==> config.mk <==
export PLATFORM = asap7
export DESIGN_NAME = mem_port_arb
export DESIGN_NICKNAME = d
export VERILOG_FILES = /design/src/rtl/img_cap_pkg.sv /design/src/rtl/mem_tag_fifo.sv /design/src/rtl/mem_port_arb.sv
export SDC_FILE = /design/constraint.sdc
export NUM_CORES = 1
export LEC_CHECK = 0
export BUFFER_PORTS_ARGS = -buffer_cell BUFx2_ASAP7_75t_R
export CELL_PAD_IN_SITES_DETAIL_PLACEMENT = 0
export CELL_PAD_IN_SITES_GLOBAL_PLACEMENT = 1
export CORE_MARGIN = 1.5
export CORE_UTILIZATION = 38
export CORNER = BC
export CTS_CLUSTER_DIAMETER = 10
export DETAILED_ROUTE_END_ITERATION = 6
export PLACE_DENSITY_LB_ADDON = 0.1
export SYNTH_ARGS = -nofsm -noshare
export SYNTH_HDL_FRONTEND = slang
export SYNTH_SLANG_ARGS = --single-unit
==> constraint.sdc <==
# times in ps, capacitances in fF
create_clock -name clk -period 300 [get_ports clk]
set_input_delay 30 -clock clk [delete_from_list [all_inputs] [get_ports clk]]
set_output_delay 30 -clock clk [all_outputs]
set_load 1 [all_outputs]
==> src/rtl/img_cap_pkg.sv <==
// img_cap_pkg: requester indices, arbiter state type and round-robin pick helper for mem_port_arb
package img_cap_pkg;
  localparam int NUM_REQ   = 4;
  localparam int REQ_IDX_W = 2;
  localparam int RID_W     = 1;
  localparam int REQ_W0    = 0;
  localparam int REQ_W1    = 1;
  localparam int REQ_R0    = 2;
  localparam int REQ_R1    = 3;
  typedef enum logic {IDLE, ISSUE} arb_state_t;
  function automatic logic [REQ_IDX_W-1:0] rr_pick(input logic [NUM_REQ-1:0] elig, input logic [REQ_IDX_W-1:0] ptr);
    logic [REQ_IDX_W-1:0] w, k;
    w = ptr;
    for (int i = NUM_REQ - 1; i >= 0; i--) begin
      k = ptr + REQ_IDX_W'(i);
      if (elig[k]) w = k;
    end
    return w;
  endfunction
endpackage

==> src/rtl/mem_tag_fifo.sv <==
// mem_tag_fifo: sync FIFO (clk, reset, push/din in, pop in, dout/full/empty/count out); push+pop together legal
module mem_tag_fifo #(
  parameter int DEPTH = 8,
  parameter int WIDTH = 1
) (
  input  logic                   clk,
  input  logic                   reset,
  input  logic                   push,
  input  logic                   pop,
  input  logic [WIDTH-1:0]       din,
  output logic [WIDTH-1:0]       dout,
  output logic                   full,
  output logic                   empty,
  output logic [$clog2(DEPTH):0] count
);
  localparam int AW = $clog2(DEPTH);
  logic [WIDTH-1:0] mem_q [DEPTH];
  logic [AW-1:0] wp_q, rp_q;
  logic [AW:0] cnt_q;
  logic do_push, do_pop;
  assign do_pop  = pop & ~empty;
  assign do_push = push & (~full | do_pop);
  assign full    = cnt_q == (AW+1)'(DEPTH);
  assign empty   = cnt_q == '0;
  assign dout    = mem_q[rp_q];
  assign count   = cnt_q;
  always_ff @(posedge clk) begin
    if (reset) begin
      wp_q  <= '0;
      rp_q  <= '0;
      cnt_q <= '0;
    end else begin
      wp_q  <= wp_q + AW'(do_push);
      rp_q  <= rp_q + AW'(do_pop);
      cnt_q <= cnt_q + (AW+1)'(do_push) - (AW+1)'(do_pop);
    end
  end
  always_ff @(posedge clk) begin
    if (do_push) mem_q[wp_q] <= din;
  end
endmodule

==> src/rtl/mem_port_arb.sv <==
// mem_port_arb: round-robin share of one memory port by writers w_* and readers r_*; issues on mem_*, routes returns to r_valid/r_data, reports outst_cnt/err_orphan
module mem_port_arb
  import img_cap_pkg::*;
#(
  parameter int ADDR_W    = 24,
  parameter int DATA_W    = 32,
  parameter int MAX_OUTST = 8
) (
  input  logic                       clk,
  input  logic                       reset,
  input  logic [1:0]                 w_req,
  input  logic [2*ADDR_W-1:0]        w_addr,
  input  logic [2*DATA_W-1:0]        w_data,
  output logic [1:0]                 w_gnt,
  input  logic [1:0]                 r_req,
  input  logic [2*ADDR_W-1:0]        r_addr,
  output logic [1:0]                 r_gnt,
  output logic [1:0]                 r_valid,
  output logic [DATA_W-1:0]          r_data,
  output logic                       mem_wr_en,
  output logic [ADDR_W-1:0]          mem_wr_addr,
  output logic [DATA_W-1:0]          mem_wr_data,
  output logic                       mem_rd_en,
  output logic [ADDR_W-1:0]          mem_rd_addr,
  input  logic                       mem_wr_rdy,
  input  logic                       mem_rd_rdy,
  input  logic                       mem_rd_valid,
  input  logic [DATA_W-1:0]          mem_rd_data,
  output logic [$clog2(MAX_OUTST):0] outst_cnt,
  output logic                       err_orphan
);
  arb_state_t state_q;
  logic [REQ_IDX_W-1:0] ptr_q, win_q, win;
  logic [NUM_REQ-1:0] elig;
  logic [RID_W-1:0] head;
  logic full, empty, pop;
  assign elig = {r_req & {2{mem_rd_rdy & ~full}}, w_req & {2{mem_wr_rdy}}};
  assign win  = rr_pick(elig, ptr_q);
  assign pop  = mem_rd_valid & ~empty;
  // index bit 1 selects reader vs writer, bit 0 selects which one
  always_ff @(posedge clk) begin
    if (reset) begin
      state_q     <= IDLE;
      ptr_q       <= REQ_IDX_W'(REQ_W0);
      win_q       <= REQ_IDX_W'(REQ_W0);
      w_gnt       <= '0;
      r_gnt       <= '0;
      mem_wr_en   <= 1'b0;
      mem_rd_en   <= 1'b0;
      mem_wr_addr <= '0;
      mem_wr_data <= '0;
      mem_rd_addr <= '0;
    end else begin
      w_gnt     <= '0;
      r_gnt     <= '0;
      mem_wr_en <= 1'b0;
      mem_rd_en <= 1'b0;
      if (state_q == ISSUE) begin
        state_q <= IDLE;
        ptr_q   <= win_q + 2'd1;
      end else if (|elig) begin
        state_q     <= ISSUE;
        win_q       <= win;
        w_gnt       <= win[1] ? 2'b00 : {win[0], ~win[0]};
        r_gnt       <= win[1] ? {win[0], ~win[0]} : 2'b00;
        mem_wr_en   <= ~win[1];
        mem_rd_en   <= win[1];
        mem_wr_addr <= win[0] ? w_addr[2*ADDR_W-1:ADDR_W] : w_addr[ADDR_W-1:0];
        mem_wr_data <= win[0] ? w_data[2*DATA_W-1:DATA_W] : w_data[DATA_W-1:0];
        mem_rd_addr <= win[0] ? r_addr[2*ADDR_W-1:ADDR_W] : r_addr[ADDR_W-1:0];
      end
    end
  end
  mem_tag_fifo #(.DEPTH(MAX_OUTST), .WIDTH(RID_W)) u_tag_fifo (
    .clk   (clk),
    .reset (reset),
    .push  (mem_rd_en),
    .pop   (pop),
    .din   (win_q[RID_W-1:0]),
    .dout  (head),
    .full  (full),
    .empty (empty),
    .count (outst_cnt)
  );
  always_ff @(posedge clk) begin
    if (reset) begin
      r_valid    <= '0;
      r_data     <= '0;
      err_orphan <= 1'b0;
    end else begin
      r_valid    <= {pop & head[0], pop & ~head[0]};
      r_data     <= pop ? mem_rd_data : r_data;
      err_orphan <= err_orphan | (mem_rd_valid & empty);
    end
  end
endmodule
==> metrics, run 1 <==
status=completed; vias in the first global route=9,222; CTS sink count=144; cts hold-fix bufs=227; H-tree Lvls=4; Worst R2R Start=u_tag_fifo.count[2]$_SDFF_PP0_; RD Place Congestion=0.542; Max transition margin=26.4%; sequential area share after synthesis=between 40% and 50%; Worst setup startpoint=u_tag_fifo.count[2]$_SDFF_PP0_; row cnt=60; syn_area_per_cell=0.130 µm²; flops & latches, synth=144; Critical Path RT=356 ps; Die Width=19.4 µm; Worst Skew=4.27 ps; wl on M2=1.19 mm; clock buffer count from CTS=17; CP startpoint kind=flip-flop; total number of vias=~9,900; Critical Path Stages=7; Remaining DRCs=0; share of cells above drive strength 1=57.1%; die height=19.4 µm; clock-pin slew on the worst setup and hold paths=14 ps; Post-Syn Area=102 µm²; I/O Buffers=325; post-DP HPWL=between 2 and 2.5 mm; Max Freq=3340 MHz; first-iteration detailed-routing DRC count=378; setup TNS=0 ps; Top Family by Delay on Critical Path=compound AO/OA/AOI/OAI gates; first-pass GRT wire length=4.96 mm; Wirelength per Cell=~2.3 µm; fin cells=1,436; final hold vios=0; slew of the pin with the lowest slew margin=approximately 240 ps; dpl cells=1,174; CTS resizes=0; min Tclk post-route=between 200 and 300 ps; Post-Syn Nets=992; hold crit path type=primary input to flip-flop; CTS tree=built; maximum root-to-sink buffer count=2; R2R Setup Slk=1 ps; Max-Cap Viols=0; endpoint class of the critical path=flip-flop; static leakage=90.3 nW; cells after synthesis=790; M3 wire length=1.46 mm; max-slew violation count=0; placed cell areas=about 120 µm²; commonest cells after routing, fill and taps aside=556 x BUFx2, 144 x DFFHQNx1, 142 x INVx1; FILL cells=roughly 1,500; final WL=3.34 mm; Detailed Routing Iterations Pass 1=5; Final ANT Viol Nets=0; number of distinct library cells after synthesis=33; crit path DAT=355 ps; critical path capture point=mem_rd_addr[0]$_SDFFE_PP0P_; fin nets=~1,500; Design Area, Final=148 µm²; slowest stage delay, CP=about 48 ps; CP max FO=70; Core Footprint=265 µm²; Overall Global Routing Usage=10.2%; setup repair bufs after CTS=0; worst hold margin=3.57 ps; Final Setup Violations=0; total power=roughly 2.8 mW; via/cell ratio=6.90; Critical Path, Cell by Cell=AND3x4 -> AOI21x1 -> AO21x2 -> BUFx6f -> AND3x1 -> AO221x2 -> BUFx2; RSZ-0062 raised after global routing=false; Ys Warns=1; CP Buf/Inv Count=2; Top Metal Used=M5; peak supply drop=roughly 5.3 mV; worst r2r dst=mem_rd_addr[0]$_SDFFE_PP0P_; R2R depth=7; Die ar.=~380 µm²; Pwr per Cell Area=18,900 nW/µm²; synth-to-layout area growth=44.9%; Congestion Overflow GR=0; CTS root buffer=BUFx4; crit path max-delay cell type=DFFHQNx1; most common cell after layout, fill and taps aside=BUFx2; period utilization=99.7%; CP Class=flip-flop to flip-flop; IO Count=326; WL M4=452 µm; clock insertion delay at the later pin of the skew report=~63 ps; starting density of the core=38.6%; Antenna diodes=0; largest net degree at the start of global routing=127
## report_power, final
part	total (mW)	internal [mW]	switching, mW
logic	0.929	0.512	0.417
registers	0.985	0.932	0.0524
clock network	0.886	0.547	0.339
## sequential cells by signal, indices dropped and copies added, names as in the netlist
name	cells
mem_wr_data	32
r_data	32
mem_rd_addr	24
mem_wr_addr	24
u_tag_fifo.mem_q	8
u_tag_fifo.count	4
u_tag_fifo.rp_q	3
u_tag_fifo.wp_q	3
ptr_q	2
r_gnt	2
r_valid	2
w_gnt	2
win_q	2
err_orphan	1
mem_rd_en	1
mem_wr_en	1
state_q	1
## cell families (layout without fill, tap and decap cells)
family	after synthesis	in the layout	share of synthesized area (%)
AND/OR/NAND/NOR	229	229	21.0
buffers and inverters	225	751	13.6
AO/OA/AOI/OAI	185	185	23.2
flip-flops	144	144	41.0
XOR/XNOR	6	6	0.940
adder cells (fa/ha/maj)	1	1	0.199
## per-stage QoR
step / setup WS, ps / util (%)
floorplan: 42.9 / -
global placement: 37.4 / 46.9
detailed placement: 38.9 / 46.9
CTS: 28.4 / 55.9
global route: 7.44 / 56.0
finish: 0.989 / 56.0
## layer usage
metal | global-route usage [%] | vias up
M1 | - | 3843
M2 | 21.5 | 5029
M3 | 18.7 | 830
M4 | 5.31 | 209
M5 | 4.72 | 0
M6 | 0 | 0
M7 | 0 | -
## tightest hold or removal path, cell delays in order
cell	delay, ps
BUFx2	10
AND3x1	10
AO221x1	15
BUFx2	12
## Yosys cell counts
library cell / n / area (µm²)
FAx1: 1 / 0.204
AND4x1: 80 / 8.16
XNOR2x2: 4 / 0.642
BUFx2: 65 / 4.74
AO221x2: 69 / 11.1
OR3x1: 14 / 1.22
AOI21x1: 4 / 0.467
AO22x1: 1 / 0.131
AO221x1: 13 / 1.90
AND3x4: 1 / 0.204
AO21x1: 44 / 3.85
INVx3: 2 / 0.146
OR2x2: 5 / 0.437
NAND2x1: 21 / 1.84
NOR2x1: 7 / 0.612
NAND2x2: 1 / 0.146
AND2x4: 1 / 0.146
AND2x2: 8 / 0.700
OA211x2: 39 / 4.55
AND5x1: 1 / 0.117
BUFx12f: 8 / 2.10
XOR2x2: 2 / 0.321
OA21x2: 9 / 0.919
AOI211x1: 1 / 0.175
BUFx6f: 1 / 0.146
AOI221x1: 2 / 0.408
INVx1: 143 / 6.25
BUFx4f: 2 / 0.233
OAI21x1: 3 / 0.350
BUFx3: 4 / 0.350
DFFHQNx1: 144 / 42.0
AND3x1: 89 / 7.79
OR4x1: 1 / 0.102
## layout make-up
cell class              instances  area [µm²]  share of cell area (%)
flip-flops and latches        144        42.0                    28.3
multi-input cells             421        46.6                    31.4
clock buffers                  24        5.54                    3.73
inverters                     145        6.42                    4.32
well taps                     120        3.50                    2.36
clock inverters                 8        1.68                    1.13
repair buffers                574        42.7                    28.8
## worst min-delay path by stage
stage	startpoint	endpoint	slack [ps]	cells past startpoint
floorplan	reset	r_valid[0]$_SDFF_PP0_	26	1
global route	w_addr[41]	mem_wr_addr[17]$_SDFFE_PP0P_	0.4	4
detailed placement	u_tag_fifo.mem_q[6]$_DFFE_PP_	u_tag_fifo.mem_q[6]$_DFFE_PP_	40	1
finish	r_addr[47]	mem_rd_addr[23]$_SDFFE_PP0P_	4	4
CTS	w_addr[44]	mem_wr_addr[20]$_SDFFE_PP0P_	0.9	4
global placement	u_tag_fifo.mem_q[6]$_DFFE_PP_	u_tag_fifo.mem_q[6]$_DFFE_PP_	40	1
Note: power is estimated with default switching activity, not from simulation.
==> inputs of run 2 (changes only) <==
BUFFER_PORTS_ARGS = -buffer_cell BUFx4_ASAP7_75t_R   (was -buffer_cell BUFx2_ASAP7_75t_R)
==> run 2 against run 1 <==
Against the previous run:
- clock power shrank 7.2%
- cell area is 3.8% higher
- total power grew 1.0%
- critical endpoint is now mem_rd_addr[16]$_SDFFE_PP0P_
- largest cell class is now buffers
- highest routed layer unchanged
==> metrics, run 2 (same netlist as run 1, synthesis figures left out) <==
status=completed; CTS sink count=~140; Core Footprint=265 µm²; CTS root buffer=BUFx4; Wirelength per Cell=2.39 µm; placed cell areas=134 µm²; total number of vias=9,862; setup TNS=0 ps; Max transition margin=42.0%; Cell Int Power=2.04 mW; post-layout util=58.1%; Worst R2R Start=ptr_q[0]$_SDFFE_PP0P_; setup repair bufs after CTS=0; clock buffer count from CTS=17; Critical Path RT=353 ps; RSZ-0062 raised after global routing=false; vias in the first global route=slightly above 9,000; IO Count=326; CP startpoint kind=flip-flop; period utilization=roughly 100%; Detailed Routing Iterations Pass 1=4; via/cell ratio=roughly 7.0; share of cells above drive strength 1=56.1%; R2R depth=8; first-pass GRT wire length=5.03 mm; most common cell after layout, fill and taps aside=BUFx4; wl on M2=1.22 mm; cts hold-fix bufs=194; starting density of the core=38.6%; Die Width=19.4 µm; slew of the pin with the lowest slew margin=186 ps; peak supply drop=around 6.5 mV; CTS resizes=0; synth-to-layout area growth=50.4%; Switch Pwr=0.793 mW; Max Freq=3340 MHz; maximum root-to-sink buffer count=2; final hold vios=0; clock-pin slew on the worst setup and hold paths=14 ps; static leakage=98.5 nW; Top Registers=mem_wr_data x32, r_data x32; multi-input logic area=46.6 µm²; Seq. cell area=42.0 µm²; M3 wire length=1.45 mm; Top Family by Delay on Critical Path=compound AO/OA/AOI/OAI gates; worst r2r dst=mem_rd_addr[16]$_SDFFE_PP0P_; min Tclk post-route=299 ps; H-tree Lvls=4; Clock power frac=between 20 and 30%; hold crit path type=primary input to flip-flop; I/O Buffers=about 330; Final ANT Viol Nets=0; Antenna diodes=0; Overall Global Routing Usage=10.3%; endpoint class of the critical path=flip-flop; WL M4=424 µm; max-slew violation count=0; crit path max-delay cell type=DFFHQNx1; hold wc startpoint=mem_rd_data[9]; total power=2.83 mW; worst hold margin=3.48 ps; commonest cells after routing, fill and taps aside=326 x BUFx4, 203 x BUFx2, 144 x DFFHQNx1; fin nets=1,474; Worst Hold End=r_data[9]$_SDFFE_PP0P_; register share of total power=about a third; FILL cells=1,465; post-DP HPWL=2.26 mm; slowest stage delay, CP=55 ps; first-iteration detailed-routing DRC count=320; sw frac=28.0%; Pwr per Cell Area=approximately 18,000 nW/µm²; CTS tree=built; die height=19.4 µm; combinational fraction of design power=36.1%; Max-Cap Viols=0; Worst Hold Depth=3; Die ar.=377 µm²; clock insertion delay at the later pin of the skew report=63 ps; row cnt=60; Final Setup Violations=0; RD Place Congestion=0.545; Congestion Overflow GR=0; CP Buf/Inv Count=2; CP max FO=approximately 60; Remaining DRCs=0; Worst Skew=5.03 ps; CP Class=flip-flop to flip-flop; crit path DAT=352 ps; largest net degree at the start of global routing=around 130; most numerous cell on the critical path=AO21x1; Design Area, Final=154 µm²; R2R Setup Slk=0.6 ps; Critical Path, Cell by Cell=AND2x2 -> AO21x1 -> AO21x1 -> AO21x2 -> NAND2x2 -> BUFx6f -> AO221x2 -> BUFx2; final WL=3.35 mm
run 2: layout make-up:
type | instances | share of cell area, %
multi-input combinational | 421 | 30.3
inverter | 145 | 4.16
tap | 120 | 2.27
clock buffer | 23 | 3.28
clock inverter | 8 | 0.492
sequential | 144 | 27.3
timing repair buffer | 543 | 32.3
run 2: stage by stage:
stage,worst slack [ps],cells
finish,0.617,1404
detailed placement,50.7,1172
CTS,39.7,1397
global route,12.1,1404
global placement,49.7,1172
floorplan,42.9,790
run 2: worst max-delay path by stage:
| stage | start | to | slack, ps | depth (start not counted) |
|---|---|---|---|---|
| after floorplan | u_tag_fifo.count[2]$_SDFF_PP0_ | u_tag_fifo.count[2]$_SDFF_PP0_ | 43 | 9 |
| after global placement | ptr_q[0]$_SDFFE_PP0P_ | mem_wr_addr[3]$_SDFFE_PP0P_ | 50 | 7 |
| after detailed placement | ptr_q[0]$_SDFFE_PP0P_ | mem_wr_data[5]$_SDFFE_PP0P_ | 51 | 7 |
| after CTS | ptr_q[0]$_SDFFE_PP0P_ | mem_rd_addr[5]$_SDFFE_PP0P_ | 40 | 8 |
| after global routing | ptr_q[0]$_SDFFE_PP0P_ | mem_rd_addr[16]$_SDFFE_PP0P_ | 12 | 8 |
| final | ptr_q[0]$_SDFFE_PP0P_ | mem_rd_addr[16]$_SDFFE_PP0P_ | 0.6 | 8 |
run 2: metal layers:
layer	global-route usage, %	part of all wire (%)	up-vias
M7	0	0	-
M6	0	0	0
M5	4.84	7.6	0
M4	5.32	13	188
M3	18.5	43	761
M2	22.4	37	5133
M1	-	-	3780
run 2: power groups by stage:
stage	registers, mW	clock network (mW)	logic, mW
floorplan	0.996	0	0.622
global placement	1.01	0	0.937
detailed placement	1.01	0	0.936
CTS	0.986	0.828	1.02
global route	0.990	0.852	1.07
finish	0.985	0.822	1.02
run 2: worst reg2reg max path, stage delays in order, from the launching register on:
cell      delay [ps]
DFFHQNx1          55
AND2x2            27
AO21x1            19
AO21x1            16
AO21x2            32
NAND2x2           19
BUFx6f            17
AO221x2           90
BUFx2             14
==> inputs of run 3 (changes only) <==
ABC_AREA = 1   (was default)
==> run 3 against run 2 <==
Against the previous run:
- the flow now finishes with violations (setup timing)
- flip-flop and latch count did not move
- combinational power rose by 69%
- cell count rose by 20%
- register-to-register slack got worse by 48 ps
- setup slack got worse by 48 ps
- critical path type unchanged
- critical endpoint is now mem_wr_data[19]$_SDFFE_PP0P_
- highest routed layer unchanged
==> metrics, run 3 <==
CTS tree=built; share of cells above drive strength 1=54.2%; sequential area share after synthesis=38.0%; placed cell areas=145 µm²; flops & latches, synth=144; worst slack, placed=about 20 ps; largest family of logic cells by synthesized area=compound AO/OA/AOI/OAI gates; Worst setup startpoint=u_tag_fifo.count[2]$_SDFF_PP0_; vias in the first global route=9,718; CTS root buffer=BUFx4; Core Footprint=285 µm²; Ys Warns=1; final WL=3.24 mm; Die ar.=402 µm²; total number of vias=around 10,000; Antenna diodes=0; endpoint class of the critical path=flip-flop; crit path max-delay cell type=DFFHQNx2; Max-Cap Viols=0; peak supply drop=about 6.7 mV; post-layout util=62.4%; starting density of the core=about two fifths; die height=20.1 µm; Compound-Gate Fraction of Synth Area=37.1%; number of distinct library cells after synthesis=27; crit path DAT=401 ps; most common cell after layout, fill and taps aside=BUFx2; worst r2r dst=mem_wr_data[19]$_SDFFE_PP0P_; via/cell ratio=6.00; post-DP HPWL=2.26 mm; M3 wire length=1.56 mm; IO Count=326; largest cells by area after synthesis=DFFHQNx1 38%, OAI21x1 18%, AOI21x1 9.5%; simple-gate share of the synthesized area=12.5%; Yosys top cell by area=DFFHQNx1; slew of the pin with the lowest slew margin=approximately 280 ps; cells after synthesis=881; Max transition margin=13.0%; worst setup margin=-47.2 ps; syn_area_per_cell=0.126 µm²; Critical Path, Cell by Cell=INVx2 -> NOR2x1 -> AOI21x1 -> AOI21x1 -> NOR2x1 -> AOI21x1 -> OAI21x1 -> NAND3x2 -> BUFx24 -> AOI21x1 -> OAI21x1 -> BUFx2; CP max FO=80; Synth top area share=38.0%; Post-Syn Nets=roughly 1,100; Top Registers=mem_wr_data x32, r_data x32; Remaining DRCs=0; synth cell count leaders=173 x OAI21x1, 148 x INVx1, 144 x DFFHQNx1; I/O Buffers=325; max-slew violation count=0; Overall Global Routing Usage=9.47%; Max Freq=about 2900 MHz; Congestion Overflow GR=0; Worst Skew=approximately 3.8 ps; clock buffer count from CTS=17; maximum root-to-sink buffer count=2; Detailed Routing Iterations Pass 1=3; clock-pin slew on the worst setup and hold paths=13 ps; XOR/XNOR share of the synthesized area=less than 1%; CTS sink count=144; CP Class=flip-flop to flip-flop; status=finished with violations; Pwr per Cell Area=between 20,000 and 25,000 nW/µm²; total power=3.59 mW; fin nets=1,747; Critical Path RT=353 ps; R2R depth=12; wl on M2=1.09 mm; period utilization=116%; static leakage=109 nW; Wirelength per Cell=1.93 µm; most numerous cell on the critical path=AOI21x1; Design Area, Final=178 µm²; RD Place Congestion=0.558; first-iteration detailed-routing DRC count=102; async set-reset flop share out of synthesis=0%; hold crit path type=primary input to flip-flop; R2R Setup Slk=-47 ps; Final Setup Violations=43; critical path capture point=mem_wr_data[19]$_SDFFE_PP0P_; Post-Syn Area=~110 µm²; Main synth FF type=DFFHQNx1; first-pass GRT wire length=4.93 mm; top-count cell post-synth=OAI21x1; final hold vios=0; Final ANT Viol Nets=0; largest net degree at the start of global routing=81; slowest stage delay, CP=50 ps; failing checks=setup timing; RSZ-0062 raised after global routing=true; min Tclk post-route=347 ps; setup TNS=-1269 ps; CP startpoint kind=flip-flop; H-tree Lvls=4; Worst R2R Start=u_tag_fifo.count[2]$_SDFF_PP0_; WL M4=about 340 µm; clock insertion delay at the later pin of the skew report=approximately 62 ps; post-synthesis adder-cell area fraction=less than 1%; commonest cells after routing, fill and taps aside=352 x BUFx2, 326 x BUFx4, 173 x OAI21x1; Die Width=20.1 µm; row cnt=62; synth-to-layout area growth=60.5%
-- run 3: cell types whose count changed in the layout (fill, tap and decap cells not counted), sizes merged, moves of 7 or more --
cell,before,now
OAI21,3,173
BUF,566,720
AOI21,4,90
AO221,82,0
AND4,80,0
AND3,90,11
NAND2,22,93
OA21,9,78
OA211,39,0
NOR2,7,33
AO21,44,22
OR3,14,0
INV,153,160
-- run 3: through the flow --
| step | cells | hold WS (ps) |
|---|---|---|
| 2_1_floorplan | 881 | 31.3 |
| 5_1_grt | 1682 | 0.125 |
| 3_5_place_dp | 1294 | 36.6 |
| 3_3_place_gp | 1294 | 36.4 |
| 6_report | 1682 | 2.20 |
| 4_1_cts | 1592 | -4.24 |
-- run 3: cells by family after synthesis --
kind of cell	Yosys count
buf+inv	209
xor+xnor	6
simple gates	155
flops	144
compound gates	366
fa+ha+maj	1
-- run 3: metal layers --
layer,vias to the layer above,part of all wire [%],global-route usage (%)
M7,-,0,0
M5,0,7.7,4.37
M2,5138,34,18.0
M6,0,0,0
M4,227,10,5.52
M1,4159,-,-
M3,569,48,18.7
-- run 3: cell type report --
type	count	area (µm²)
timing repair buffer	702	62.1
tap	124	3.62
multi-input combinational	528	56.3
clock buffer	18	3.81
sequential	144	42.0
fill	1523	107
inverter	152	6.77
clock inverter	14	2.90
-- run 3: how the worst min path moves through the flow --
stage / from / to / depth (start not counted)
detailed placement: win_q[1]$_SDFFE_PP0P_ / win_q[1]$_SDFFE_PP0P_ / 1
CTS: r_addr[10] / mem_rd_addr[10]$_SDFFE_PP0P_ / 4
global route: w_data[20] / mem_wr_data[20]$_SDFFE_PP0P_ / 4
finish: w_data[13] / mem_wr_data[13]$_SDFFE_PP0P_ / 4
global placement: win_q[1]$_SDFFE_PP0P_ / win_q[1]$_SDFFE_PP0P_ / 1
floorplan: r_addr[24] / mem_rd_addr[0]$_SDFFE_PP0P_ / 2
-- run 3: critical path: cells and delay by family, from the launching register on --
| kind | cells | cell delay, ps |
|---|---|---|
| simple gates | 3 | 44 |
| flops | 1 | 50 |
| compound gates | 6 | 99 |
| buf+inv | 3 | 54 |
-- run 3: power by group --
part	switching [mW]	internal, mW
combinational	0.839	0.880
clock	0.372	0.402
sequential	0.0704	1.03
total	1.28	2.31
-- run 3: repair_timing --
| item | CTS | global route |
|---|---|---|
| setup endpoints to repair | 0 | 76 |
| gates resized for setup | 0 | 5 |
| hold buffers | 266 | 86 |
| hold endpoints to repair | 120 | 86 |
| setup buffers | 0 | 4 |
